[src/rtl/mem_arb_pkg.sv]
// Shared memory-bus encodings and tag width for the memory arbiter.
package mem_arb_pkg;
  localparam int         MEM_TAG_W = 4;
  localparam logic [1:0] BUS_NONE  = 2'b00;
  localparam logic [1:0] BUS_LOAD  = 2'b01;
  localparam logic [1:0] BUS_STORE = 2'b10;
endpackage

[src/rtl/mem_arb_tag_table.sv]
// Tag ownership table: which requester owns each outstanding memory tag,
// plus the count of accepted, unreturned loads.
module mem_tag_table #(
  parameter int TAG_W = 4
) (
  input  logic             clk,
  input  logic             rst,
  input  logic             set_en_i,
  input  logic [TAG_W-1:0] set_tag_i,
  input  logic             set_id_i,
  input  logic [TAG_W-1:0] lkp_tag_i,
  output logic             lkp_hit_o,
  output logic             lkp_id_o,
  output logic             lkp_miss_o,
  output logic             set_dup_o,
  output logic [TAG_W:0]   outstanding_o
);
  localparam int             DEPTH   = 1 << TAG_W;
  localparam logic [TAG_W:0] CNT_MAX = (TAG_W+1)'(DEPTH - 1);

  logic [DEPTH-1:0] vld_q, vld_d, own_q, own_d;
  logic [TAG_W:0]   cnt_q, cnt_d;
  logic             lkp_act;

  assign lkp_act    = lkp_tag_i != '0;
  assign lkp_hit_o  = lkp_act && vld_q[lkp_tag_i];
  assign lkp_miss_o = lkp_act && !vld_q[lkp_tag_i];
  assign lkp_id_o   = own_q[lkp_tag_i];
  // A same-tag return this cycle frees the entry, so reuse is legal then.
  assign set_dup_o  = set_en_i && vld_q[set_tag_i] && !(lkp_act && lkp_tag_i == set_tag_i);

  always_comb begin
    vld_d = vld_q;
    own_d = own_q;
    cnt_d = cnt_q;
    if (lkp_hit_o) vld_d[lkp_tag_i] = 1'b0;
    if (set_en_i) begin
      vld_d[set_tag_i] = 1'b1;
      own_d[set_tag_i] = set_id_i;
    end
    if (set_en_i && !lkp_hit_o && cnt_q != CNT_MAX)      cnt_d = cnt_q + 1'b1;
    else if (lkp_hit_o && !set_en_i && cnt_q != '0)      cnt_d = cnt_q - 1'b1;
  end

  always_ff @(posedge clk or posedge rst) begin
    if (rst) begin
      vld_q <= '0;
      own_q <= '0;
      cnt_q <= '0;
    end else begin
      vld_q <= vld_d;
      own_q <= own_d;
      cnt_q <= cnt_d;
    end
  end

  assign outstanding_o = cnt_q;
endmodule

[src/rtl/mem_arb.sv]
// Two-port round-robin arbiter for the shared memory port, with grant lock
// until accept and tag-based routing of load returns.
module mem_arb
  import mem_arb_pkg::*;
#(
  parameter int TAG_W  = MEM_TAG_W,
  parameter int ADDR_W = 64,
  parameter int DATA_W = 64
) (
  input  logic                   clk,
  input  logic                   rst,
  input  logic [1:0][1:0]        req_cmd_i,
  input  logic [1:0][ADDR_W-1:0] req_addr_i,
  input  logic [1:0][DATA_W-1:0] req_data_i,
  output logic [1:0][TAG_W-1:0]  req_rsp_o,
  output logic [1:0][TAG_W-1:0]  req_tag_o,
  output logic [DATA_W-1:0]      req_data_o,
  output logic [1:0]             proc2mem_command_o,
  output logic [ADDR_W-1:0]      proc2mem_addr_o,
  output logic [DATA_W-1:0]      proc2mem_data_o,
  input  logic [TAG_W-1:0]       mem2proc_response_i,
  input  logic [TAG_W-1:0]       mem2proc_tag_i,
  input  logic [DATA_W-1:0]      mem2proc_data_i,
  output logic [TAG_W:0]         outstanding_o,
  output logic                   err_o
);
  logic [1:0]       req;
  logic             any_req, lock_act, gnt, accept, load_acc;
  logic             lock_q, lock_d, lock_id_q, lock_id_d, last_q, last_d, err_q, err_d;
  logic [TAG_W-1:0] ret_tag;
  logic             hit, hit_id, miss, dup;

  assign req[0]  = req_cmd_i[0] != BUS_NONE;
  assign req[1]  = req_cmd_i[1] != BUS_NONE;
  assign any_req = (|req) && !rst;

  // A lock only holds while its owner keeps requesting.
  always_comb begin
    lock_act = lock_q && req[lock_id_q];
    gnt      = req[1];
    if (lock_act)          gnt = lock_id_q;
    else if (req == 2'b11) gnt = ~last_q;
  end

  assign accept   = any_req && mem2proc_response_i != '0;
  assign load_acc = accept && req_cmd_i[gnt] == BUS_LOAD;
  assign ret_tag  = rst ? '0 : mem2proc_tag_i;

  mem_tag_table #(.TAG_W(TAG_W)) u_tags (
    .clk           (clk),
    .rst           (rst),
    .set_en_i      (load_acc),
    .set_tag_i     (mem2proc_response_i),
    .set_id_i      (gnt),
    .lkp_tag_i     (ret_tag),
    .lkp_hit_o     (hit),
    .lkp_id_o      (hit_id),
    .lkp_miss_o    (miss),
    .set_dup_o     (dup),
    .outstanding_o (outstanding_o)
  );

  always_comb begin
    proc2mem_command_o = BUS_NONE;
    proc2mem_addr_o    = '0;
    proc2mem_data_o    = '0;
    req_rsp_o          = '0;
    req_tag_o          = '0;
    req_data_o         = '0;
    if (any_req) begin
      proc2mem_command_o = req_cmd_i[gnt];
      proc2mem_addr_o    = req_addr_i[gnt];
      proc2mem_data_o    = gnt ? req_data_i[gnt] : '0;
      req_rsp_o[gnt]     = mem2proc_response_i;
    end
    if (hit) begin
      req_tag_o[hit_id] = ret_tag;
      req_data_o        = mem2proc_data_i;
    end
  end

  always_comb begin
    lock_d    = 1'b0;
    lock_id_d = lock_id_q;
    last_d    = last_q;
    if (accept) begin
      last_d = gnt;
    end else if (any_req) begin
      lock_d    = 1'b1;
      lock_id_d = gnt;
    end
    err_d = err_q | miss | dup;
  end

  always_ff @(posedge clk or posedge rst) begin
    if (rst) begin
      lock_q    <= 1'b0;
      lock_id_q <= 1'b0;
      last_q    <= 1'b1;
      err_q     <= 1'b0;
    end else begin
      lock_q    <= lock_d;
      lock_id_q <= lock_id_d;
      last_q    <= last_d;
      err_q     <= err_d;
    end
  end

  assign err_o = err_q;
endmodule

[config.mk]
export PLATFORM = asap7
export DESIGN_NAME = mem_arb
export DESIGN_NICKNAME = d
export VERILOG_FILES = /design/src/rtl/mem_arb_pkg.sv /design/src/rtl/mem_arb_tag_table.sv /design/src/rtl/mem_arb.sv
export SDC_FILE = /design/constraint.sdc
export NUM_CORES = 1
export LEC_CHECK = 0
export BUFFER_PORTS_ARGS = -buffer_cell BUFx3_ASAP7_75t_R
export CAP_MARGIN = 20
export CORE_AREA = 1 1 17.7 17.9
export CORNER = TC
export DETAILED_ROUTE_END_ITERATION = 10
export DIE_AREA = 0 0 18.7 18.9
export PLACE_DENSITY = 0.64
export SYNTH_ARGS = -nofsm -noshare
export SYNTH_HDL_FRONTEND = slang
export SYNTH_SLANG_ARGS = --single-unit
[constraint.sdc]
# times in ps, capacitances in fF
create_clock -name clk -period 1200 [get_ports clk]
set_input_delay 60 -clock clk [delete_from_list [all_inputs] [get_ports clk]]
set_output_delay 60 -clock clk [all_outputs]
set_load 1 [all_outputs]
-- Word level (Yosys, flattened, before mapping)
Index checks and enable logic that the tools add are counted.
- register bits: 41
- logic and storage cells: 99
- add/subtract/negate cells: 2
- magnitude comparators: 9
- equality and inequality tests: 4
- mux-type cells: 38
- bitwise logic cells: 9
- reductions and logical operators: 30
- operators with widths (kind ; count):
    $mux 64 ; 7
    $mux 16 ; 2
    $logic_and 1x1->1 ; 17
    $and 16x16->16 ; 1
    $and 8x8->8 ; 2
    $bwmux 16 ; 1
    $mux 8 ; 2
    $not 16->16 ; 1
    $or 16x16->16 ; 1
    $bmux 1 s4 ; 3
    $mux 4 ; 3
    $mux 1 ; 11
    $lt 4x5->1 const B ; 2
    $mux 5 ; 2
    $demux 1 s4 ; 2
    $demux 4 s1 ; 2
    $ge 4x1->1 const B ; 2
    $reduce_bool 4->1 ; 2
    $lt 1x2->1 const B ; 3
    $mux 2 ; 3
    $reduce_bool 2->1 ; 3
    $add 5x1->5 const B ; 1
    $logic_not 1->1 ; 5
    $ne 5x4->1 const B ; 1
    other kinds (10) ; 13

-- Longest topological paths before layout
Gate-level depths: netlist (run 1).
- word-level depth: 14
- depth in mapped cells: 15
- mapped depth without buffers: 13

-- Hierarchy
Synthesis (run 1) repeated with hierarchy kept, for this count alone.
- cells, all modules: 716
- area total of the unflattened synthesis: 75.626 um^2
- by module, submodules not included (module ; times used ; cells each ; area each (um^2) ; sequential area each (um^2)):
    mem_arb ; 1 ; 428 ; 39.016 ; 1.516
    mem_tag_table ; 1 ; 288 ; 36.610 ; 14.026

-- Worst setup path before layout (run 1)
No wires, ideal clock.
- kind: in2reg
- start point: input port mem2proc_tag_i[1]
- end point: register u_tags.cnt_q[3], in the netlist u_tags.outstanding_o[3]
- setup time: 8.7 ps
- arrival time: 427.4 ps
- slack: 764.0 ps
- stages on the path: 15
- path buffers: 2
- path through: BUFx3 OR2x2 AND2x4 OA22x2 AO211x2 AND2x2 AND3x1 BUFx6f INVx1 FAx1 FAx1 INVx1 AND3x1 AOI211x1 OR3x1
- word-level cells in the longest chain between the ends: 8
- elaborated cells on any way between the ends: 12
- ends and longest elaborated chain (element ; RTL line ; text):
    start, declared ; mem_arb.sv:22 ; input logic [TAG_W-1:0] mem2proc_tag_i,
    $mux 4 (*) ; mem_arb.sv:47 ; assign ret_tag = rst ? '0 : mem2proc_tag_i;
    $bmux 1 s4 ; mem_arb_tag_table.sv:26 ; assign lkp_hit_o = lkp_act && vld_q[lkp_tag_i];
    $mux 1 (implied by the code) ; mem_arb_tag_table.sv:26 ;
    $logic_and 1x1->1 (*) ; mem_arb_tag_table.sv:26 ;
    $logic_not 1->1 ; mem_arb_tag_table.sv:41 ; if (set_en_i && !lkp_hit_o && cnt_q != CNT_MAX) cnt_d = cnt_q + 1'b1;
    $logic_and 1x1->1 (2 in series) ; mem_arb_tag_table.sv:41 ;
    $mux 5 or $reduce_bool 2->1 (tied branches) ; n/a ;
    end signal, assigned ; mem_arb_tag_table.sv:53 ; cnt_q <= cnt_d;
    end, declared ; mem_arb_tag_table.sv:22 ; logic [TAG_W:0] cnt_q, cnt_d;
Every way passes the cells marked *; elsewhere a longest branch is shown, timed or not. The select of a mux whose other input is x is not followed.
A chain may end at the register's enable or synchronous reset.

-- Worst setup path after layout (run 1)
- start point: input port rst
- end point: register u_tags.cnt_q[3], in the netlist u_tags.outstanding_o[3]
- word-level cells in the longest chain between the ends: 8
- elaborated cells on any way between the ends: 17
- ends and longest elaborated chain (element ; RTL line ; text):
    start, declared ; mem_arb.sv:11 ; input logic rst,
    $mux 4 or $logic_not 1->1 (tied branches) ; n/a ;
    $bmux 1 s4 or $logic_and 1x1->1 (tied branches) ; mem_arb_tag_table.sv:26, mem_arb.sv:35 ;
    $mux 1 (implied by the code) or $logic_and 1x1->1 (tied branches) ; mem_arb_tag_table.sv:26, mem_arb.sv:45 ;
    $logic_and 1x1->1 (on tied branches) ; mem_arb_tag_table.sv:26, mem_arb.sv:46 ;
    $logic_not 1->1 (on tied branches) ; mem_arb_tag_table.sv:41, mem_arb_tag_table.sv:42 ;
    $logic_and 1x1->1 (on tied branches) (2 in series) ; mem_arb_tag_table.sv:41, mem_arb_tag_table.sv:42 ;
    $mux 5 or $reduce_bool 2->1 (tied branches) ; n/a ;
Parallel ways exist; a longest one is shown, timed or not. The select of a mux whose other input is x is not followed.

==> flow_summary.ini, run 1 <==
[status]
status = completed

[die]
dieArea_um2 = 353
die_w_um = 18.7
initial_core_util = 0.262
pin_count = 550
core-area_um2 = 278
num_rows = 62
die_h_um = 18.9

[route]
wl_m3_um = 1180
dr.pass1.iters = 4
vias = 8127
ant_nets = 0
drt_iter0_markers = 146
wirelength_m2_um = 855
wl_per_cell_um = 2.17
via_per_inst = 6.30
route.final.wire_length_um = 2800
drc = 0
wl_m4_um = 575

[synth]
synth_comb_area_leader = simple AND/OR/NAND/NOR gates
synth-compound-area-share = 0.209
ys_warn_count = 1
ys_types = 39
synth_xor_area_frac = 0.0112
yosys.area_share.simple = 0.487
ys_ff_latch = 39
seq_area_frac_synth = 0.202
async_reset_ff_frac = 1.00
postSynthCellCount = 691
ys.flop_type = DFFASRHQNx1
syn_area_um2 = 73.0
syn_area_per_cell_um2 = 0.106
synthAdderAreaFrac = 0.00559

[final_layout]
antenna_cells = 0
drive_above_1_share = 0.645
design_area_um2 = 118
nNetsFinal = 1502
syn2layout_area_growth_pct = 60.9
fillers = 1502

[setup_path]
r2r_setup_slack_ps = 730
crit_fanout = 71
crit_path_end_kind = flip-flop
required_ps = 1252
worstSetupPathType = in2reg
crit_buf_inv = 4
r2r_cells = 13
worst_path_max_delay_cell = AND2x4
r2r-end = u_tags.outstanding_o[3]
crit_family = simple AND/OR/NAND/NOR gates
path_cells = BUFx3 -> INVx3 -> AND2x4 -> NAND2x2 -> AOI221x1 -> OA21x2 -> AND3x1 -> INVx1 -> FAx1 -> FAx1 -> INVx1 -> AND3x1 -> AOI211x1 -> OR3x1
worstReg2RegStart = lock_q
cp.arrival_ps = 569
critPathLaunchType = input pin
cp_slowest_stage_delay_ps = 69

[timing]
slew_viol_final = 0
rsz0062_at_grt = no
max_freq_mhz = 1940
fin_skew_ps = 3.43
setup_tns_ps = 0
finalHoldViolations = 0
fin_ws_ps = 683
fin_crit_sh = 0.431
fin_crit_ps = 517
final-setup-viol-count = 0
tightest_slew_ps = 237
worst_slew_margin_rel = 0.258

[cts]
cts_root_buf = BUFx4
postCtsSetupRepairBufs = 0
clock_path_buffers = 2
clk_pin_slew_ps = 23
h-tree-depth = 2
numCtsBuffers = 5
postCtsHoldBufs = 0
cts.sink_count = 39
worstSkewPairLatency_ps = 58
cts_tree = built
cts_resized = 0

[global_route]
grt_start_max_net_pins = 88
grt_pass1_vias = 7748
grt_pass1_wl_um = 4150
overflow = 0
grt_usage = 0.0913

[run]
max_cap_violations = 0

[place]
place_area_um2 = 117
gp_congestion = 0.591
io_buffers = 485
dpl.hpwl_um = 2350
pre_cts_ws_ps = 616

[power_and_ir_drop]
vdd_drop_max_mv = 0.804
powerDensity_mw_per_mm2 = 1970
p_leak_nw = 119
p_total_w = 0.000231

[hold_path]
hp-class = in2async
[through the flow]
step / utilization / std cells / hold slack, ps
after floorplan: - / 729 / 58.4
after global placement: 0.419 / 1283 / 61.6
after detailed placement: 0.419 / 1283 / 61.9
after CTS: 0.422 / 1291 / 27.3
after global routing: 0.422 / 1291 / 27.4
final: 0.422 / 1291 / 24.9
[metal layers]
layer	global-route usage	part of all wire
M7	0	0
M6	0.000360	0.00036
M5	0.0377	0.069
M4	0.0764	0.21
M3	0.168	0.42
M2	0.171	0.31
[kinds of logic (layout without fill, tap and decap cells)]
family                     after synthesis  after routing
and+or+nand+nor                        400            400
buffers and inverters                   92            530
adders and majority gates                2              2
other                                    1             39
DFF                                     39             39
AOI/OAI and AO/OA                      152            152
xor gates and xnor gates                 5              5
[sequential cells by signal, summed over array words and instances, names as in the netlist]
| name | flops |
|---|---|
| u_tags.own_q | 15 |
| u_tags.vld_q | 15 |
| u_tags.outstanding_o | 5 |
| err_o | 1 |
| last_q | 1 |
| lock_id_q | 1 |
| lock_q | 1 |
[worst max-delay path by stage]
stage / cells past startpoint / start / endpoint
4_1_cts: 14 / rst / u_tags.outstanding_o[3]
3_5_place_dp: 14 / rst / u_tags.outstanding_o[3]
3_3_place_gp: 14 / rst / u_tags.outstanding_o[3]
2_1_floorplan: 15 / mem2proc_tag_i[1] / u_tags.outstanding_o[3]
6_report: 14 / rst / u_tags.outstanding_o[3]
5_1_grt: 14 / rst / u_tags.outstanding_o[3]
[final cells by class]
type | instances | area (um2) | share of cell area
multi-input combinational | 559 | 52.0 | 0.443
clock buffer | 7 | 0.889 | 0.00757
inverter | 32 | 1.47 | 0.0125
tap | 124 | 3.62 | 0.0308
tie | 39 | 1.71 | 0.0145
clock inverter | 1 | 0.0729 | 0.000620
sequential | 39 | 14.8 | 0.126
timing repair buffer | 490 | 42.9 | 0.365
[where the power goes]
part | switching (W) | internal (W) | leakage (nW)
combinational | 0.0000599 | 0.0000856 | 111
sequential | 0.00000958 | 0.0000486 | 6.95
clock | 0.0000132 | 0.0000141 | 1.22
total | 0.0000827 | 0.000148 | 119
[cells in the mapped netlist (8+ instances only)]
master / count / area share
NAND2x1: 40 / 0.048
AND2x2: 216 / 0.26
AOI21x1: 9 / 0.014
AO21x1: 102 / 0.12
AND3x1: 101 / 0.12
OR3x1: 12 / 0.014
NOR2x1: 11 / 0.013
OA211x2: 8 / 0.013
DFFASRHQNx1: 39 / 0.20
OA21x2: 13 / 0.018
BUFx2: 54 / 0.054
INVx1: 30 / 0.018
[cells in the final DEF, fill, tap and decap left out, drive strengths merged, types with 8 or more instances in the layout]
cell type	count
OA21	13
INV	33
DFFASRHQN	39
AO21	102
NAND2	41
AND3	101
BUF	497
AND2	218
AOI21	9
OR3	13
OA211	8
TIEHI	39
NOR2	11
No activity file was read; power rests on OpenSTA's default activity.
==> inputs of run 2 (changes only) <==
Settings changed: PLACE_DENSITY 0.64 to 0.66.
Clock period 1200 ps to 450 ps, I/O delays scaled along.
==> flow_summary.ini, run 2 (synthesis results as in run 1) <==
[run]
max_cap_violations = 0

[route]
drt_iter0_markers = 277
wl_per_cell_um = 2.22
drc = 0
route.final.wire_length_um = 2890
wl_m3_um = 1170
wirelength_m2_um = 871
dr.pass1.iters = 4
via_per_inst = 6.30
vias = 8209
wl_m4_um = 594
ant_nets = 0

[timing]
final-setup-viol-count = 0
fin_crit_sh = 0.938
tightest_slew_ps = 208
setup_tns_ps = 0
finalHoldViolations = 0
slew_viol_final = 0
worst_slew_margin_rel = 0.350
fin_crit_ps = 422
max_freq_mhz = 2370
rsz0062_at_grt = no
fin_skew_ps = 3.08

[global_route]
overflow = 0
grt_usage = 0.0937
grt_start_max_net_pins = 100
grt_pass1_wl_um = 4230
grt_pass1_vias = 7814

[cts]
numCtsBuffers = 5
h-tree-depth = 2
cts_resized = 0
clk_pin_slew_ps = 25
clock_path_buffers = 2
worstSkewPairLatency_ps = 58
cts.sink_count = 39
cts_tree = built
cts_root_buf = BUFx4

[power_and_ir_drop]
p_total_w = 0.000617
vdd_drop_max_mv = 3.38
p_leak_nw = 120
powerDensity_mw_per_mm2 = 5210

[place]
dpl.hpwl_um = 2450
dpl.cell_count = 1291
gp_congestion = 0.606
io_buffers = 485
place_area_um2 = 117

[setup_path]
cp.arrival_ps = 400
required_ps = 428
crit_fanout = 62
crit_path_end_kind = output port
critPathLaunchType = flip-flop
worstSetupPathType = reg2out

[die]
pin_count = 550
die_w_um = 18.7
die_h_um = 18.9
initial_core_util = 0.262
dieArea_um2 = 353
num_rows = 62
core-area_um2 = 278

[final_layout]
multi_input_area_um2 = 52.0
regArea_um2 = 14.8
final_cells = 1302
drive_above_1_share = 0.649
design_area_um2 = 119
fillers = 1480
antenna_cells = 0
most-common-layout-cells = BUFx3, AND2x2, AO21x1
nNetsFinal = 1513
fin_util = 0.426
layout_commonest_cell = BUFx3
syn2layout_area_growth_pct = 62.4

[hold_path]
hp-class = in2async

[status]
status = completed
run 2: metrics by stage:
step,hold slack (ps),worst slack (ps)
after global placement,33.8,37.9
after detailed placement,34.0,33.1
after global routing,4.08,19.1
after floorplan,55.7,24.3
final,5.09,27.9
after CTS,3.80,36.2
run 2: layout make-up:
cell class | instances | share of cell area
Multi-Input combinational cell | 559 | 0.439
Tie cell | 39 | 0.0144
Clock buffer | 6 | 0.00602
Timing Repair Buffer | 501 | 0.372
Tap cell | 124 | 0.0305
Inverter | 32 | 0.0124
Clock inverter | 2 | 0.00148
Sequential cell | 39 | 0.125
run 2: timing repair:
item | 4_1_cts | 5_1_grt
endpoints found under the hold margin | 3 | 0
hold buffers | 3 | 0
setup buffers | 0 | 0
run 2: power by group:
group	internal (W)	switching (W)	total (W)
Clock	0.0000316	0.0000376	0.0000691
Sequential	0.000130	0.0000265	0.000156
Combinational	0.000231	0.000161	0.000392
run 2: final timing paths:
path / start / end / slack, ps / depth (start not counted)
max: lock_q / proc2mem_addr_o[17] / 28 / 8
max reg2reg: u_tags.vld_q[13] / u_tags.outstanding_o[3] / 32 / 13
min reg2reg: u_tags.vld_q[15] / u_tags.vld_q[15] / 62 / 1
min: rst / u_tags.vld_q[9] / 5 / 4
max in group asynchronous: rst / u_tags.vld_q[3] / 351 / 5
min in group clk: mem2proc_tag_i[3] / u_tags.vld_q[11] / 14 / 3
run 2: worst max-delay path, stage by stage, from the launching register on:
cell and delay (ps):
DFFASRHQNx1 65, INVx1 13, NAND2x1 17, AO21x1 40
OAI21x1 47, BUFx6f 43, AO21x1 42, AND2x2 21
BUFx3 19
run 2: layer usage:
layer / vias up / part of all wire / track usage
M6: 0 / 0 / 0
M4: 198 / 0.21 / 0.0770
M2: 4035 / 0.30 / 0.177
M7: - / 0 / 0
M3: 751 / 0.41 / 0.164
M1: 3225 / - / -
M5: 0 / 0.087 / 0.0504
==> inputs of run 3 (changes only) <==
Settings changed: RECOVER_POWER set to 25.
==> flow_summary.ini, run 3 (synthesis results as in run 1) <==
[timing]
tightest_slew_ps = 226
setup_tns_ps = 0
fin_crit_sh = 0.938
final-setup-viol-count = 0
fin_skew_ps = 3.01
fin_crit_ps = 422
max_freq_mhz = 2370
timing.hold.ws_ps = 7.05
rsz0062_at_grt = no
slew_viol_final = 0
finalHoldViolations = 0
worst_slew_margin_rel = 0.295

[die]
die_w_um = 18.7
die_h_um = 18.9
initial_core_util = 0.262
pin_count = 550
core-area_um2 = 278
dieArea_um2 = 353
num_rows = 62

[setup_path]
cp.arrival_ps = 400
crit_buf_inv = 3
worst_path_max_delay_cell = DFFASRHQNx1
critPathLaunchType = flip-flop
crit_fanout = 62
critPathMostFrequentCell = AO21x1
r2r_setup_slack_ps = 32
crit_path_end_kind = output port
r2r_cells = 13
crit_family = compound AO/OA/AOI/OAI gates
cp_slowest_stage_delay_ps = 65
worstSetupPathType = reg2out
required_ps = 428
path_cells = INVx1 -> NAND2x1 -> AO21x1 -> OAI21x1 -> BUFx6f -> AO21x1 -> AND2x2 -> BUFx3
worstReg2RegStart = u_tags.vld_q[13]
r2r-end = u_tags.outstanding_o[3]

[final_layout]
syn2layout_area_growth_pct = 62.1
antenna_cells = 0
nNetsFinal = 1513
most-common-layout-cells = BUFx3, AND2x2, AO21x1
layout_commonest_cell = BUFx3
drive_above_1_share = 0.649
fin_util = 0.425
design_area_um2 = 118

[place]
dpl.hpwl_um = 2450
gp_congestion = 0.606
io_buffers = 485
place_area_um2 = 117

[run]
max_cap_violations = 0

[cts]
cts_resized = 0
clock_path_buffers = 2
clk_pin_slew_ps = 25
h-tree-depth = 2
cts.sink_count = 39
cts_root_buf = BUFx4
worstSkewPairLatency_ps = 58
cts_tree = built
numCtsBuffers = 5

[route]
route.final.wire_length_um = 2890
drt_iter0_markers = 256
ant_nets = 0
vias = 8221
wl_per_cell_um = 2.22
drc = 0
via_per_inst = 6.31
dr.pass1.iters = 4

[status]
status = completed

[global_route]
grt_pass1_wl_um = 4230
grt_pass1_vias = 7814
overflow = 0
grt_usage = 0.0937
grt_start_max_net_pins = 100

[power_and_ir_drop]
p_sw_w = 0.000225
p_total_w = 0.000614
p_sw_frac = 0.367
p_leak_nw = 120
vdd_drop_max_mv = 3.30
power_frac_comb = 0.633
powerDensity_mw_per_mm2 = 5190
power.internal_w = 0.000389
clockPowerShare = 0.113
pwr-share-seq = 0.254

[hold_path]
hp-class = in2async
## run 3: changes by cell type in the layout (fill, tap and decap cells not counted)
cell | previous run | this run
AND2x2 | 216 | 217
AND2x4 | 2 | 1
BUFx2 | 3 | 16
BUFx3 | 493 | 480
## run 3: worst min-delay path: stages
cell and delay, ps:
BUFx2 15, BUFx2 20, BUFx2 21, INVx3 18
## run 3: layout make-up
class / count / area [um2]
inverters: 32 / 1.47
multi-input cells: 559 / 52.0
tie cells: 39 / 1.71
fillers: 1480 / 160
flip-flops and latches: 39 / 14.8
well taps: 124 / 3.62
clock buffers: 6 / 0.714
repair buffers: 501 / 43.9
clock inverters: 2 / 0.175
## run 3: how the worst max path moves through the flow
stage	from	end	depth (start not counted)
floorplan	lock_q	u_tags.outstanding_o[3]	14
global placement	mem2proc_tag_i[0]	u_tags.outstanding_o[3]	14
detailed placement	mem2proc_tag_i[0]	u_tags.outstanding_o[3]	14
CTS	u_tags.vld_q[13]	u_tags.outstanding_o[3]	13
global route	u_tags.vld_q[13]	u_tags.outstanding_o[3]	13
finish	lock_q	proc2mem_addr_o[17]	8
## run 3: metrics by stage
stage,worst slack [ps],instances
6_report,27.7,1302
4_1_cts,36.2,1302
5_1_grt,19.1,1302
3_3_place_gp,37.9,1291
2_1_floorplan,24.3,729
3_5_place_dp,33.1,1291
## run 3: what timing repair did
item / CTS / global route
endpoints found under the hold margin: 3 / 0
setup buffers: 0 / 0
hold buffers: 3 / 0
## run 3: power groups by stage
stage / Combinational (W) / Clock [W] / Sequential (W)
2_1_floorplan: 0.000255 / 0 / 0.000152
3_3_place_gp: 0.000391 / 0 / 0.000159
3_5_place_dp: 0.000393 / 0 / 0.000159
4_1_cts: 0.000395 / 0.0000700 / 0.000156
5_1_grt: 0.000408 / 0.0000728 / 0.000158
6_report: 0.000389 / 0.0000693 / 0.000156
## run 3: layer usage
metal  GRT usage  routed length, um  vias to the layer above
M7             0                  0                        -
M2         0.177                876                     4038
M1             -                  -                     3225
M3         0.164               1170                      757
M6             0                  0                        0
M5        0.0504                252                        0
M4        0.0770                592                      201
